The PDK used here is IHP SG13G2 with a modified .lib file: the timing, capacitance and power values were changed, while the .lef, .gds and wire RC files are unchanged. All results below are for the modified .lib, and differ from what the original PDK gives.

===== src/rtl/tff_pkg.sv =====
// Shared constants and helpers for the T flip-flop counter family.
// Direction encoding and a constant-foldable ceil(log2) for parameter checks.
package tff_pkg;

    localparam logic DIR_UP = 1'b1;
    localparam logic DIR_DN = 1'b0;

    function automatic int clog2(input int v);
        int r;
        r = 0;
        while ((1 << r) < v) r++;
        return r;
    endfunction

endpackage


===== src/rtl/tff_cell.sv =====
// Single T flip-flop with asynchronous active-low clear.
// Latency: toggles on the rising edge after t is sampled high.
// Backpressure: none; free-running storage cell.
module tff_cell (
    input  logic clk,
    input  logic reset,
    input  logic t,
    output logic q
);

    always_ff @(posedge clk or negedge reset) begin
        if (!reset) begin
            q <= 1'b0;
        end else if (t) begin
            q <= ~q;
        end
    end

endmodule


===== src/rtl/tff_counter.sv =====
// Up/down modulo counter with load, wrap/saturate and a terminal-count pulse.
// Latency: q and tc update one edge after the inputs are sampled; no comb path.
// Backpressure: none; load overrides en, en=0 holds the count.
module tff_counter
    import tff_pkg::*;
#(
    parameter int WIDTH    = 4,
    parameter int MODULUS  = 16,
    parameter bit SATURATE = 1'b0
) (
    input  logic             clk,
    input  logic             reset,
    input  logic             en,
    input  logic             up,
    input  logic             load,
    input  logic [WIDTH-1:0] din,
    output logic [WIDTH-1:0] q,
    output logic             tc
);

    localparam logic [WIDTH-1:0] MAX_Q   = WIDTH'(MODULUS - 1);
    localparam logic [WIDTH:0]   MOD_EXT = (WIDTH + 1)'(MODULUS);

    if (WIDTH < 1 || WIDTH > 16) begin : g_bad_width
        $error("tff_counter: WIDTH must be in 1..16");
    end
    if (MODULUS < 2 || clog2(MODULUS) > WIDTH) begin : g_bad_modulus
        $error("tff_counter: MODULUS must satisfy 2 <= MODULUS <= 2**WIDTH");
    end

    logic [WIDTH-1:0] nq;
    logic [WIDTH-1:0] t;
    logic             nxt_tc;

    always_comb begin
        nq     = q;
        nxt_tc = 1'b0;
        if (load) begin
            nq = ({1'b0, din} < MOD_EXT) ? din : MAX_Q;
        end else if (en) begin
            case (up)
                DIR_UP: begin
                    if (q == MAX_Q) begin
                        nxt_tc = 1'b1;
                        nq     = SATURATE ? q : '0;
                    end else begin
                        nq = q + WIDTH'(1);
                    end
                end
                DIR_DN: begin
                    if (q == '0) begin
                        nxt_tc = 1'b1;
                        nq     = SATURATE ? q : MAX_Q;
                    end else begin
                        nq = q - WIDTH'(1);
                    end
                end
                default: nq = q;
            endcase
        end
    end

    // Only bits that change are toggled; the cells have no direct D input.
    assign t = q ^ nq;

    for (genvar i = 0; i < WIDTH; i++) begin : g_cell
        tff_cell u_cell (
            .clk  (clk),
            .reset(reset),
            .t    (t[i]),
            .q    (q[i])
        );
    end

    always_ff @(posedge clk or negedge reset) begin
        if (!reset) begin
            tc <= 1'b0;
        end else begin
            tc <= nxt_tc;
        end
    end

endmodule


===== config.mk =====
export PLATFORM = ihp-sg13g2
export DESIGN_NAME = tff_counter
export DESIGN_NICKNAME = d
export VERILOG_FILES = /design/src/rtl/tff_pkg.sv /design/src/rtl/tff_cell.sv /design/src/rtl/tff_counter.sv
export SDC_FILE = /design/constraint.sdc
export NUM_CORES = 1
export LEC_CHECK = 0
export BUFFER_PORTS_ARGS = -buffer_cell sg13g2_buf_2
export CAP_MARGIN = 10
export CORE_AREA = 18 18 81 84
export CTS_CLUSTER_SIZE = 8
export DETAILED_ROUTE_END_ITERATION = 10
export DIE_AREA = 0 0 99 102
export GPL_TIMING_DRIVEN = 0
export LIB_FILES = /design/modified/sg13g2_stdcell_typ_1p20V_25C.lib
export SYNTH_ARGS = -nofsm -noshare
export SYNTH_HDL_FRONTEND = slang
export SYNTH_SLANG_ARGS = --single-unit

===== constraint.sdc =====
create_clock -name clk -period 0.8 [get_ports clk]
set_input_delay 0.16 -clock clk [delete_from_list [all_inputs] [get_ports clk]]
set_output_delay 0.16 -clock clk [all_outputs]
set_load 0.03 [all_outputs]

===== ihp-sg13g2_excerpts/config.mk =====
# From ihp-sg13g2/config.mk (excerpt)
# The design's config.mk overrides what is set with ?=.
export DONT_USE_CELLS += \
sg13g2_lgcp_1 \
sg13g2_sighold \
sg13g2_slgcp_1 \
sg13g2_dfrbp_2
export IO_PLACER_V ?= Metal2
export IO_PLACER_H ?= Metal3
export CORE_MARGIN ?= 17.5
export PLACE_DENSITY ?= 0.65
export MIN_ROUTING_LAYER    ?= Metal2
export MAX_ROUTING_LAYER    ?= Metal5

===== ihp-sg13g2_excerpts/tech.lef =====
# From ihp-sg13g2/lef/sg13g2_tech.lef (excerpt)
LAYER Metal2
  TYPE ROUTING ;
  DIRECTION VERTICAL ;
  PITCH 0.48 ;
  WIDTH 0.20 ;
END Metal2
LAYER Metal3
  TYPE ROUTING ;
  DIRECTION HORIZONTAL ;
  PITCH 0.42 ;
  WIDTH 0.20 ;
END Metal3
LAYER Metal4
  TYPE ROUTING ;
  DIRECTION VERTICAL ;
  PITCH 0.48 ;
  WIDTH 0.20 ;
END Metal4
LAYER Metal5
  TYPE ROUTING ;
  DIRECTION HORIZONTAL ;
  PITCH 0.42 ;
  WIDTH 0.20 ;
END Metal5
# From ihp-sg13g2/lef/sg13g2_stdcell.lef (excerpt)
SITE CoreSite
  CLASS CORE ;
  SIZE 0.48 BY 3.78 ;
END CoreSite

===== ihp-sg13g2_excerpts/setRC.tcl =====
# From ihp-sg13g2/setRC.tcl (excerpt)
# kohm/um and pF/um, for estimates until the routed wires are extracted.
set_layer_rc -layer Metal2 -resistance 2.53519E-03 -capacitance 1.69121E-04
set_layer_rc -layer Metal3 -resistance 1.54329E-03 -capacitance 1.82832E-04
set_layer_rc -layer Metal4 -resistance 6.31424E-04 -capacitance 1.66454E-04
set_layer_rc -layer Metal5 -resistance 6.84051E-04 -capacitance 8.57431E-05
set_wire_rc -signal -resistance 2.07259E-03 -capacitance 1.73072E-04
set_wire_rc -clock -resistance 2.48603E-03 -capacitance 1.44812E-04

===== ihp-sg13g2_excerpts/modified/cells.lib =====
/* Modified .lib (not the original IHP SG13G2 values) */
/* Excerpt of the modified library that the flow read. It holds, for a selection of cell families,
   the type with the most total area after synthesis. It also covers part of the worst setup path
   after synthesis. Some of that path's arcs have their delay table, with only the index points near
   the path's slews and loads. Of an arc's conditions, only those that set its delay on the path are
   kept. The other tables are samples, cut to their first index points. Other cells, attributes and
   tables are omitted. */
/* /design/modified/sg13g2_stdcell_typ_1p20V_25C.lib (modified) */
library (sg13g2_stdcell_typ_1p20V_25C) {
  delay_model : table_lookup;
  capacitive_load_unit (1,pf);
  leakage_power_unit : "1pW";
  time_unit : "1ns";
  voltage_unit : "1V";
  input_threshold_pct_fall : 50;
  input_threshold_pct_rise : 50;
  nom_voltage : 1.2;
  output_threshold_pct_fall : 50;
  output_threshold_pct_rise : 50;
  slew_lower_threshold_pct_fall : 20;
  slew_lower_threshold_pct_rise : 20;
  slew_upper_threshold_pct_fall : 80;
  slew_upper_threshold_pct_rise : 80;
  power_lut_template (POWER_7x7ds1) {
    variable_1 : input_transition_time;
    variable_2 : total_output_net_capacitance;
  }
  lu_table_template (TIMING_DELAY_7x7ds1) {
    variable_1 : input_net_transition;
    variable_2 : total_output_net_capacitance;
  }
  power_lut_template (passive_POWER_7x1ds1) {
    variable_1 : input_transition_time;
  }
  cell (sg13g2_a22oi_1) {
    area : 10.8486;
    cell_leakage_power : 73.5985;
    pin (Y) {
      direction : "output";
      function : "!((A1*A2)+(B1*B2))";
      max_capacitance : 0.3;
      timing () {
        related_pin : "A1";
        timing_sense : negative_unate;
        timing_type : combinational;
        cell_rise (TIMING_DELAY_7x7ds1) {
          index_1 ("0.0186, 0.0966, 0.174");
          index_2 ("0.001, 0.0234, 0.039");
          values ( \
            "0.0286599, 0.0983415, 0.146143", \
            "0.0434748, 0.115994, 0.163993", \
            "0.0522848, 0.130687, 0.179115" \
          );
        }
      }
    }
    pin (A1) {
      direction : "input";
      capacitance : 0.00313465;
      rise_capacitance : 0.00311138;
      fall_capacitance : 0.00315792;
    }
    pin (A2) {
      direction : "input";
      capacitance : 0.00312665;
      rise_capacitance : 0.00317853;
      fall_capacitance : 0.00307477;
    }
    pin (B1) {
      direction : "input";
      capacitance : 0.00306825;
      rise_capacitance : 0.0032068;
      fall_capacitance : 0.00292971;
    }
    pin (B2) {
      direction : "input";
      capacitance : 0.00304554;
      rise_capacitance : 0.00310958;
      fall_capacitance : 0.00298152;
    }
  }
  cell (sg13g2_and2_1) {
    area : 9.072;
    cell_leakage_power : 101.831;
    pin (X) {
      direction : "output";
      function : "(A*B)";
      max_capacitance : 0.3;
    }
    pin (A) {
      direction : "input";
      capacitance : 0.0022883;
      rise_capacitance : 0.00228993;
      fall_capacitance : 0.00228667;
    }
    pin (B) {
      direction : "input";
      capacitance : 0.00228251;
      rise_capacitance : 0.00233055;
      fall_capacitance : 0.00223447;
    }
  }
  cell (sg13g2_and4_1) {
    area : 14.5152;
    pin (X) {
      direction : "output";
      function : "(A*B*C*D)";
      max_capacitance : 0.3;
      timing () {
        related_pin : "B";
        timing_sense : positive_unate;
        timing_type : combinational;
        cell_rise (TIMING_DELAY_7x7ds1) {
          index_1 ("0.0186, 0.0966");
          index_2 ("0.001, 0.0234");
          values ( \
            "0.112273, 0.185501", \
            "0.1382, 0.21168" \
          );
        }
      }
    }
    pin (A) {
      direction : "input";
      capacitance : 0.00213279;
      rise_capacitance : 0.00212076;
      fall_capacitance : 0.00214483;
    }
    pin (B) {
      direction : "input";
      capacitance : 0.00224621;
      rise_capacitance : 0.00227723;
      fall_capacitance : 0.00221518;
    }
    pin (C) {
      direction : "input";
      capacitance : 0.00224207;
      rise_capacitance : 0.00228147;
      fall_capacitance : 0.00220267;
    }
    pin (D) {
      direction : "input";
      capacitance : 0.00224924;
      rise_capacitance : 0.00229713;
      fall_capacitance : 0.00220133;
    }
  }
  cell (sg13g2_buf_1) {
    area : 7.2576;
    cell_leakage_power : 108.111;
    pin (X) {
      direction : "output";
      function : "A";
      max_capacitance : 0.3;
      timing () {
        related_pin : "A";
        timing_sense : positive_unate;
        timing_type : combinational;
        cell_rise (TIMING_DELAY_7x7ds1) {
          index_1 ("0.0186, 0.0966, 0.174");
          index_2 ("0.001, 0.0234");
          values ( \
            "0.0318086, 0.0738016", \
            "0.0531036, 0.0955059", \
            "0.0664243, 0.109299" \
          );
        }
      }
      internal_power () {
        related_pin : "A";
        rise_power (POWER_7x7ds1) {
          index_1 ("0.0186, 0.0966");
          index_2 ("0.001, 0.0234, 0.039");
          values ( \
            "0.00514298, 0.00551198, 0.0055025", \
            "0.00489874, 0.0052012, 0.00527032" \
          );
        }
      }
    }
    pin (A) {
      direction : "input";
      capacitance : 0.00181071;
      rise_capacitance : 0.00183418;
      fall_capacitance : 0.00178724;
    }
  }
  cell (sg13g2_dfrbpq_1) {
    area : 48.9888;
    cell_leakage_power : 290.994;
    pin (Q) {
      direction : "output";
      function : "IQ";
      max_capacitance : 0.3;
      timing () {
        related_pin : "CLK";
        timing_sense : non_unate;
        timing_type : rising_edge;
        cell_rise (TIMING_DELAY_7x7ds1) {
          index_1 ("0.0186, 0.0966");
          index_2 ("0.001, 0.0234");
          values ( \
            "0.139118, 0.197185", \
            "0.172556, 0.231135" \
          );
        }
      }
    }
    pin (CLK) {
      direction : "input";
      capacitance : 0.00221574;
      rise_capacitance : 0.00237548;
      fall_capacitance : 0.00202938;
      internal_power () {
        rise_power (passive_POWER_7x1ds1) {
          index_1 ("0.0186, 0.0966");
          values ( \
            "0.00662808, 0.0063963" \
          );
        }
      }
    }
    pin (D) {
      direction : "input";
      capacitance : 0.0011357;
      rise_capacitance : 0.00112762;
      fall_capacitance : 0.00114378;
    }
    pin (RESET_B) {
      direction : "input";
      capacitance : 0.00406933;
      rise_capacitance : 0.00407727;
      fall_capacitance : 0.0040627;
    }
    ff (IQ,IQN) {
      clear : "RESET_B'";
      clocked_on : "CLK";
      next_state : "D";
    }
  }
  cell (sg13g2_mux2_1) {
    area : 18.144;
    cell_leakage_power : 216.778;
    pin (X) {
      direction : "output";
      function : "(!S*A0)+(S*A1)";
      max_capacitance : 0.3;
      timing () {
        related_pin : "A0";
        timing_sense : positive_unate;
        timing_type : combinational;
        cell_rise (TIMING_DELAY_7x7ds1) {
          index_1 ("0.0186, 0.0966, 0.174");
          index_2 ("0.001, 0.0234");
          values ( \
            "0.074652, 0.141382", \
            "0.108209, 0.175254", \
            "0.131045, 0.198933" \
          );
        }
      }
    }
    pin (A0) {
      direction : "input";
      capacitance : 0.00250249;
      rise_capacitance : 0.00254071;
      fall_capacitance : 0.00246427;
    }
    pin (A1) {
      direction : "input";
      capacitance : 0.00259615;
      rise_capacitance : 0.00263421;
      fall_capacitance : 0.00255809;
    }
    pin (S) {
      direction : "input";
      capacitance : 0.00454528;
      rise_capacitance : 0.00458693;
      fall_capacitance : 0.00450363;
    }
  }
  cell (sg13g2_nand2_1) {
    area : 7.2576;
    cell_leakage_power : 74.746;
    pin (Y) {
      direction : "output";
      function : "!(A*B)";
      max_capacitance : 0.3;
      timing () {
        related_pin : "A";
        timing_sense : negative_unate;
        timing_type : combinational;
        cell_rise (TIMING_DELAY_7x7ds1) {
          index_1 ("0.0186, 0.0966");
          index_2 ("0.001, 0.0234, 0.039");
          values ( \
            "0.0168113, 0.0642766, 0.096271", \
            "0.0323421, 0.0958396, 0.128975" \
          );
        }
      }
    }
    pin (A) {
      direction : "input";
      capacitance : 0.00285707;
      rise_capacitance : 0.00289836;
      fall_capacitance : 0.00281578;
    }
    pin (B) {
      direction : "input";
      capacitance : 0.00294834;
      rise_capacitance : 0.00306507;
      fall_capacitance : 0.0028316;
    }
  }
  cell (sg13g2_nor4_1) {
    area : 10.8864;
    cell_leakage_power : 63.8476;
    pin (Y) {
      direction : "output";
      function : "!(A+B+C+D)";
      max_capacitance : 0.3;
      timing () {
        related_pin : "A";
        timing_sense : negative_unate;
        timing_type : combinational;
        cell_rise (TIMING_DELAY_7x7ds1) {
          index_1 ("0.0186, 0.0966, 0.174");
          index_2 ("0.001, 0.0234, 0.039");
          values ( \
            "0.0648872, 0.214257, 0.316943", \
            "0.0790502, 0.228857, 0.331803", \
            "0.0884867, 0.23967, 0.34282" \
          );
        }
      }
    }
    pin (A) {
      direction : "input";
      capacitance : 0.00301662;
      rise_capacitance : 0.00298192;
      fall_capacitance : 0.0030513;
    }
    pin (B) {
      direction : "input";
      capacitance : 0.00303303;
      rise_capacitance : 0.00302381;
      fall_capacitance : 0.00304224;
    }
    pin (C) {
      direction : "input";
      capacitance : 0.00300205;
      rise_capacitance : 0.00301603;
      fall_capacitance : 0.00298806;
    }
    pin (D) {
      direction : "input";
      capacitance : 0.00286092;
      rise_capacitance : 0.0029537;
      fall_capacitance : 0.00276814;
    }
  }
  cell (sg13g2_o21ai_1) {
    area : 9.072;
    cell_leakage_power : 108.91;
    pin (Y) {
      direction : "output";
      function : "!((A1+A2)*B1)";
      max_capacitance : 0.3;
      timing () {
        related_pin : "A2";
        timing_sense : negative_unate;
        timing_type : combinational;
        cell_rise (TIMING_DELAY_7x7ds1) {
          index_1 ("0.0186, 0.0966");
          index_2 ("0.001, 0.0234, 0.039");
          values ( \
            "0.0456174, 0.168764, 0.252514", \
            "0.06856, 0.196554, 0.280578" \
          );
        }
      }
      internal_power () {
        related_pin : "B1";
        rise_power (POWER_7x7ds1) {
          index_1 ("0.0186, 0.0966, 0.174");
          index_2 ("0.001, 0.0234");
          values ( \
            "0.00105295, 0.00137225", \
            "0.00095759, 0.0012255", \
            "0.00104978, 0.00113556" \
          );
        }
      }
    }
    pin (A1) {
      direction : "input";
      capacitance : 0.00306811;
      rise_capacitance : 0.0031524;
      fall_capacitance : 0.00298382;
    }
    pin (A2) {
      direction : "input";
      capacitance : 0.00303995;
      rise_capacitance : 0.00321006;
      fall_capacitance : 0.00286983;
    }
    pin (B1) {
      direction : "input";
      capacitance : 0.00292076;
      rise_capacitance : 0.00300265;
      fall_capacitance : 0.00283887;
    }
  }
  cell (sg13g2_xnor2_1) {
    area : 14.5152;
    cell_leakage_power : 146.075;
    pin (Y) {
      direction : "output";
      function : "!(A^B)";
      max_capacitance : 0.3;
    }
    pin (A) {
      direction : "input";
      capacitance : 0.004385;
      rise_capacitance : 0.00441088;
      fall_capacitance : 0.00435911;
    }
    pin (B) {
      direction : "input";
      capacitance : 0.00396888;
      rise_capacitance : 0.0039855;
      fall_capacitance : 0.00395227;
    }
  }
  cell (sg13g2_xor2_1) {
    area : 14.5152;
    pin (X) {
      direction : "output";
      function : "(A^B)";
      max_capacitance : 0.3;
      timing () {
        related_pin : "B";
        timing_sense : positive_unate;
        timing_type : combinational;
        when : "!A";
        cell_fall (TIMING_DELAY_7x7ds1) {
          index_1 ("0.0186, 0.0966, 0.174");
          index_2 ("0.001, 0.0234, 0.039");
          values ( \
            "0.0542462, 0.0950569, 0.118635", \
            "0.0751593, 0.116938, 0.140717", \
            "0.0894001, 0.13223, 0.156294" \
          );
        }
      }
    }
    pin (A) {
      direction : "input";
      capacitance : 0.00448131;
      rise_capacitance : 0.00453465;
      fall_capacitance : 0.00442797;
    }
    pin (B) {
      direction : "input";
      capacitance : 0.00400578;
      rise_capacitance : 0.00406908;
      fall_capacitance : 0.00394247;
    }
  }
}

The following results are with the modified .lib, not the original.
======== Use of the excerpt's cells after synthesis ========
cells by type
  library cell                  number  total area (um2)
  dfrbpq_1                      5       244.9
  o21ai_1                       5       45.4
  buf_1                         5       36.3
  nand2_1                       4       29.0
  xnor2_1                       2       29.0
  xor2_1                        2       29.0
  and2_1                        2       18.1
  mux2_1                        1       18.1
  and4_1                        1       14.5
  nor4_1                        1       10.9
  a22oi_1                       1       10.8
  types not in the excerpt (4)  5       43.5
  total                         34      529.8

======== Slew, load and delay along the worst setup path after synthesis ========
No wires, ideal clock.
start of the path
  path type ............................... flip-flop to flip-flop
  clock arrival at the launching flip-flop .. 0.0000 ns
arcs
  library cell  arc       edges         slew at the input (ns)  fanout  load capacitance (pF)  arc delay (ns)
  dfrbpq_1      CLK -> Q  rise -> rise  0.0000                  6       0.0169                 0.1722
  and4_1        B -> X    rise -> rise  0.0695                  2       0.0062                 0.1463
  o21ai_1       A1 -> Y   rise -> fall  0.0453                  1       0.0039                 0.0534
  xor2_1        B -> X    fall -> fall  0.0358                  1       0.0029                 0.0623
  o21ai_1       A2 -> Y   fall -> rise  0.0305                  1       0.0011                 0.0498
end of the path
  arrival time ............................ 0.4840 ns
  required time ........................... 0.6913 ns
  path slack .............................. 0.2073 ns

The following results are with the modified .lib, not the original.
==> reports/qor.txt <==
Worst Hold Launch: din[1]
routability cong.: 0.476
slew margin rel.: 95.8%
largest net degree at the start of global routing: 9
Final Non-Filler Cells: 50
synth unique cells: 15
Max-Cap Viols: 0
Slew Viols, Final: 0
final WL: 1110 um
initial antenna violation count: 0
die area: 10100 um2
Synth Instances: 34
area of the multi-input gates: 249 um2
Metal3 wire length: 484 um
syn_area_per_cell: 15.6 um2
clk sink count: 5
Nets: 60
Initial Utilization: 13.2%
Final TNS setup: 0 ns
synth warn: 1
Antenna Violating Nets Remaining: 0
most common cell after layout, fill and taps aside: buf_2
Hold Buf Count CTS: 0
drt pass-1 iters: 2
final instance area: 671 um2
core area: 4010 um2
worst skew pair latency: 0.09 ns
# port buffers: 12
Hold WC Path Type: in -> reg
number of DRC markers in iteration 0: 24
FF+latch count, synth: 5
Vias per Instance: 4.86
crit-path max FO: 6
Setup CP Type: reg -> reg
Net Count, Synth: 43
n_taps: 0
CTS tree: built
Area growth, synth to finish: 26.7%
Cell Area, Placed: 639 um2
number of H-tree levels: 1
CTS resizes: 0
fin util: 16.7%
Metal2 wire length: 625 um
Final Hold Viols: 0
clock buffer count from CTS: 3
RSZ-0062 raised after global routing: no
root buffer cell: buf_2
IR drop worst, VDD: 1.20 mV
max-fanout violation count: 0
Pleak: 123 nW
placed cell count: 46
fmax: 1.54 GHz
fin crit share: 81.4%
Max Root-Sink Buffers: 2
crit path cell chain: and4_1, o21ai_1, xor2_1, o21ai_1
sequential cell area: 245 um2
Clock transition at path regs: 0.02 ns
number of global-route vias before repair: 256
Critical Path Source Type: flip-flop
Netlist Area Pre-Place: 530 um2
critical path data required time: 0.78 ns
first-pass GRT wire length: 1710 um
gr usage total: 1.77%
R2R Path Start: g_cell[0].u_cell.q
Setup-failing EPs final: 0
Metal4 WL post-DR: 2 um
WP data arrival: 0.63 ns
min Tclk post-route: 0.651 ns
DR WL/cell: 22.2 um
# diodes: 0
Die Y: 102 um
Setup crit start: g_cell[0].u_cell.q
share of cells above drive strength 1: 30.0%
FILL cells: 304
CP endpoint kind: flip-flop
Rows: 17
setup bufs post-CTS: 0
CP max stage delay: 0.20 ns
Slowest-stage cell, CP: dfrbpq_1
vias: 243
# IOs: 14
Least-Margin Pin Slew: 0.106 ns
gr ovfl total: 0
power density cells: 726 nW/um2
DP HPWL: 924 um
residual DRC count: 0
sequential fraction of the synthesis area: 46.2%
Most common cell on crit path: o21ai_1
status: complete, no violations
clk_skew: 0.00286 ns
most frequent cells in the layout: 15 x buf_2, 5 x buf_1, 5 x o21ai_1, 5 x dfrbpq_1, 4 x nand2_1
Die Width: 99 um
-- path summary, 6_finish.rpt --
kind | end | slack [ns] | cells after the start
setup / recovery | g_cell[3].u_cell.q | 0.15 | 4
hold / removal | g_cell[1].u_cell.q | 0.19 | 3
setup reg to reg | g_cell[3].u_cell.q | 0.15 | 4
hold reg to reg | tc | 0.26 | 2
max in group asynchronous | tc | 0.55 | 1
min in group asynchronous | g_cell[0].u_cell.q | 0.23 | 1
-- registers in the layout (all words and copies together), names as in the netlist --
register         cells
tc                   1
g_cell.u_cell.q      4
-- logic make-up (layout without fill, tap and decap cells) --
family          count (synthesis)  count (layout)  share of synthesized area [%]
compound gates                  7               7                           12.3
xor+xnor                        4               4                           11.0
buf+inv                         5              21                           6.85
flops                           5               5                           46.2
mux                             1               1                           3.42
simple gates                   12              12                           20.2
-- Yosys cell counts --
master / instances / area (um2)
nor2b_1: 1 / 9.07
xnor2_1: 2 / 29.0
buf_1: 5 / 36.3
a21oi_1: 1 / 9.07
a22oi_1: 1 / 10.8
o21ai_1: 5 / 45.4
xor2_1: 2 / 29.0
nand2_1: 4 / 29.0
dfrbpq_1: 5 / 245
nor2_1: 1 / 7.26
and4_1: 1 / 14.5
and2_1: 2 / 18.1
nor4_1: 1 / 10.9
mux2_1: 1 / 18.1
nand2b_1: 2 / 18.1
-- critical path: cells and delay by family, from the launching register on --
kind / cells / cell delay (ns)
AOI/OAI and AO/OA: 2 / 0.11
DFF: 1 / 0.20
and+or+nand+nor: 1 / 0.16
xor gates and xnor gates: 1 / 0.07
-- where the power goes --
group | switching [mW] | internal [mW]
clock | 0.0556 | 0.0680
combinational | 0.0665 | 0.0520
sequential | 0.0215 | 0.223
total | 0.144 | 0.343
-- metrics by stage --
stage	total power [mW]	setup WS (ns)	hold slack [ns]
final	0.487	0.149	0.188
after global routing	0.528	0.103	0.192
after CTS	0.496	0.155	0.186
after detailed placement	0.367	0.163	0.254
after global placement	0.363	0.170	0.246
after floorplan	0.317	0.207	0.221
-- per-layer routing --
layer | global-route usage, % | part of all wire [%] | up-vias
Metal5 | 0 | 0 | -
Metal4 | 0 | 0.18 | 0
Metal3 | 2.94 | 44 | 2
Metal1 | - | - | 146
Metal2 | 4.28 | 56 | 95
-- final cells by class --
| type | instances | area share, % |
|---|---|---|
| Clock buffer | 3 | 4.05 |
| Multi-Input combinational cell | 24 | 37.0 |
| Timing Repair Buffer | 12 | 16.2 |
| Sequential cell | 5 | 36.5 |
| Buffer | 5 | 5.41 |
| Clock inverter | 1 | 0.811 |
No activity file was read; power rests on OpenSTA's default activity.
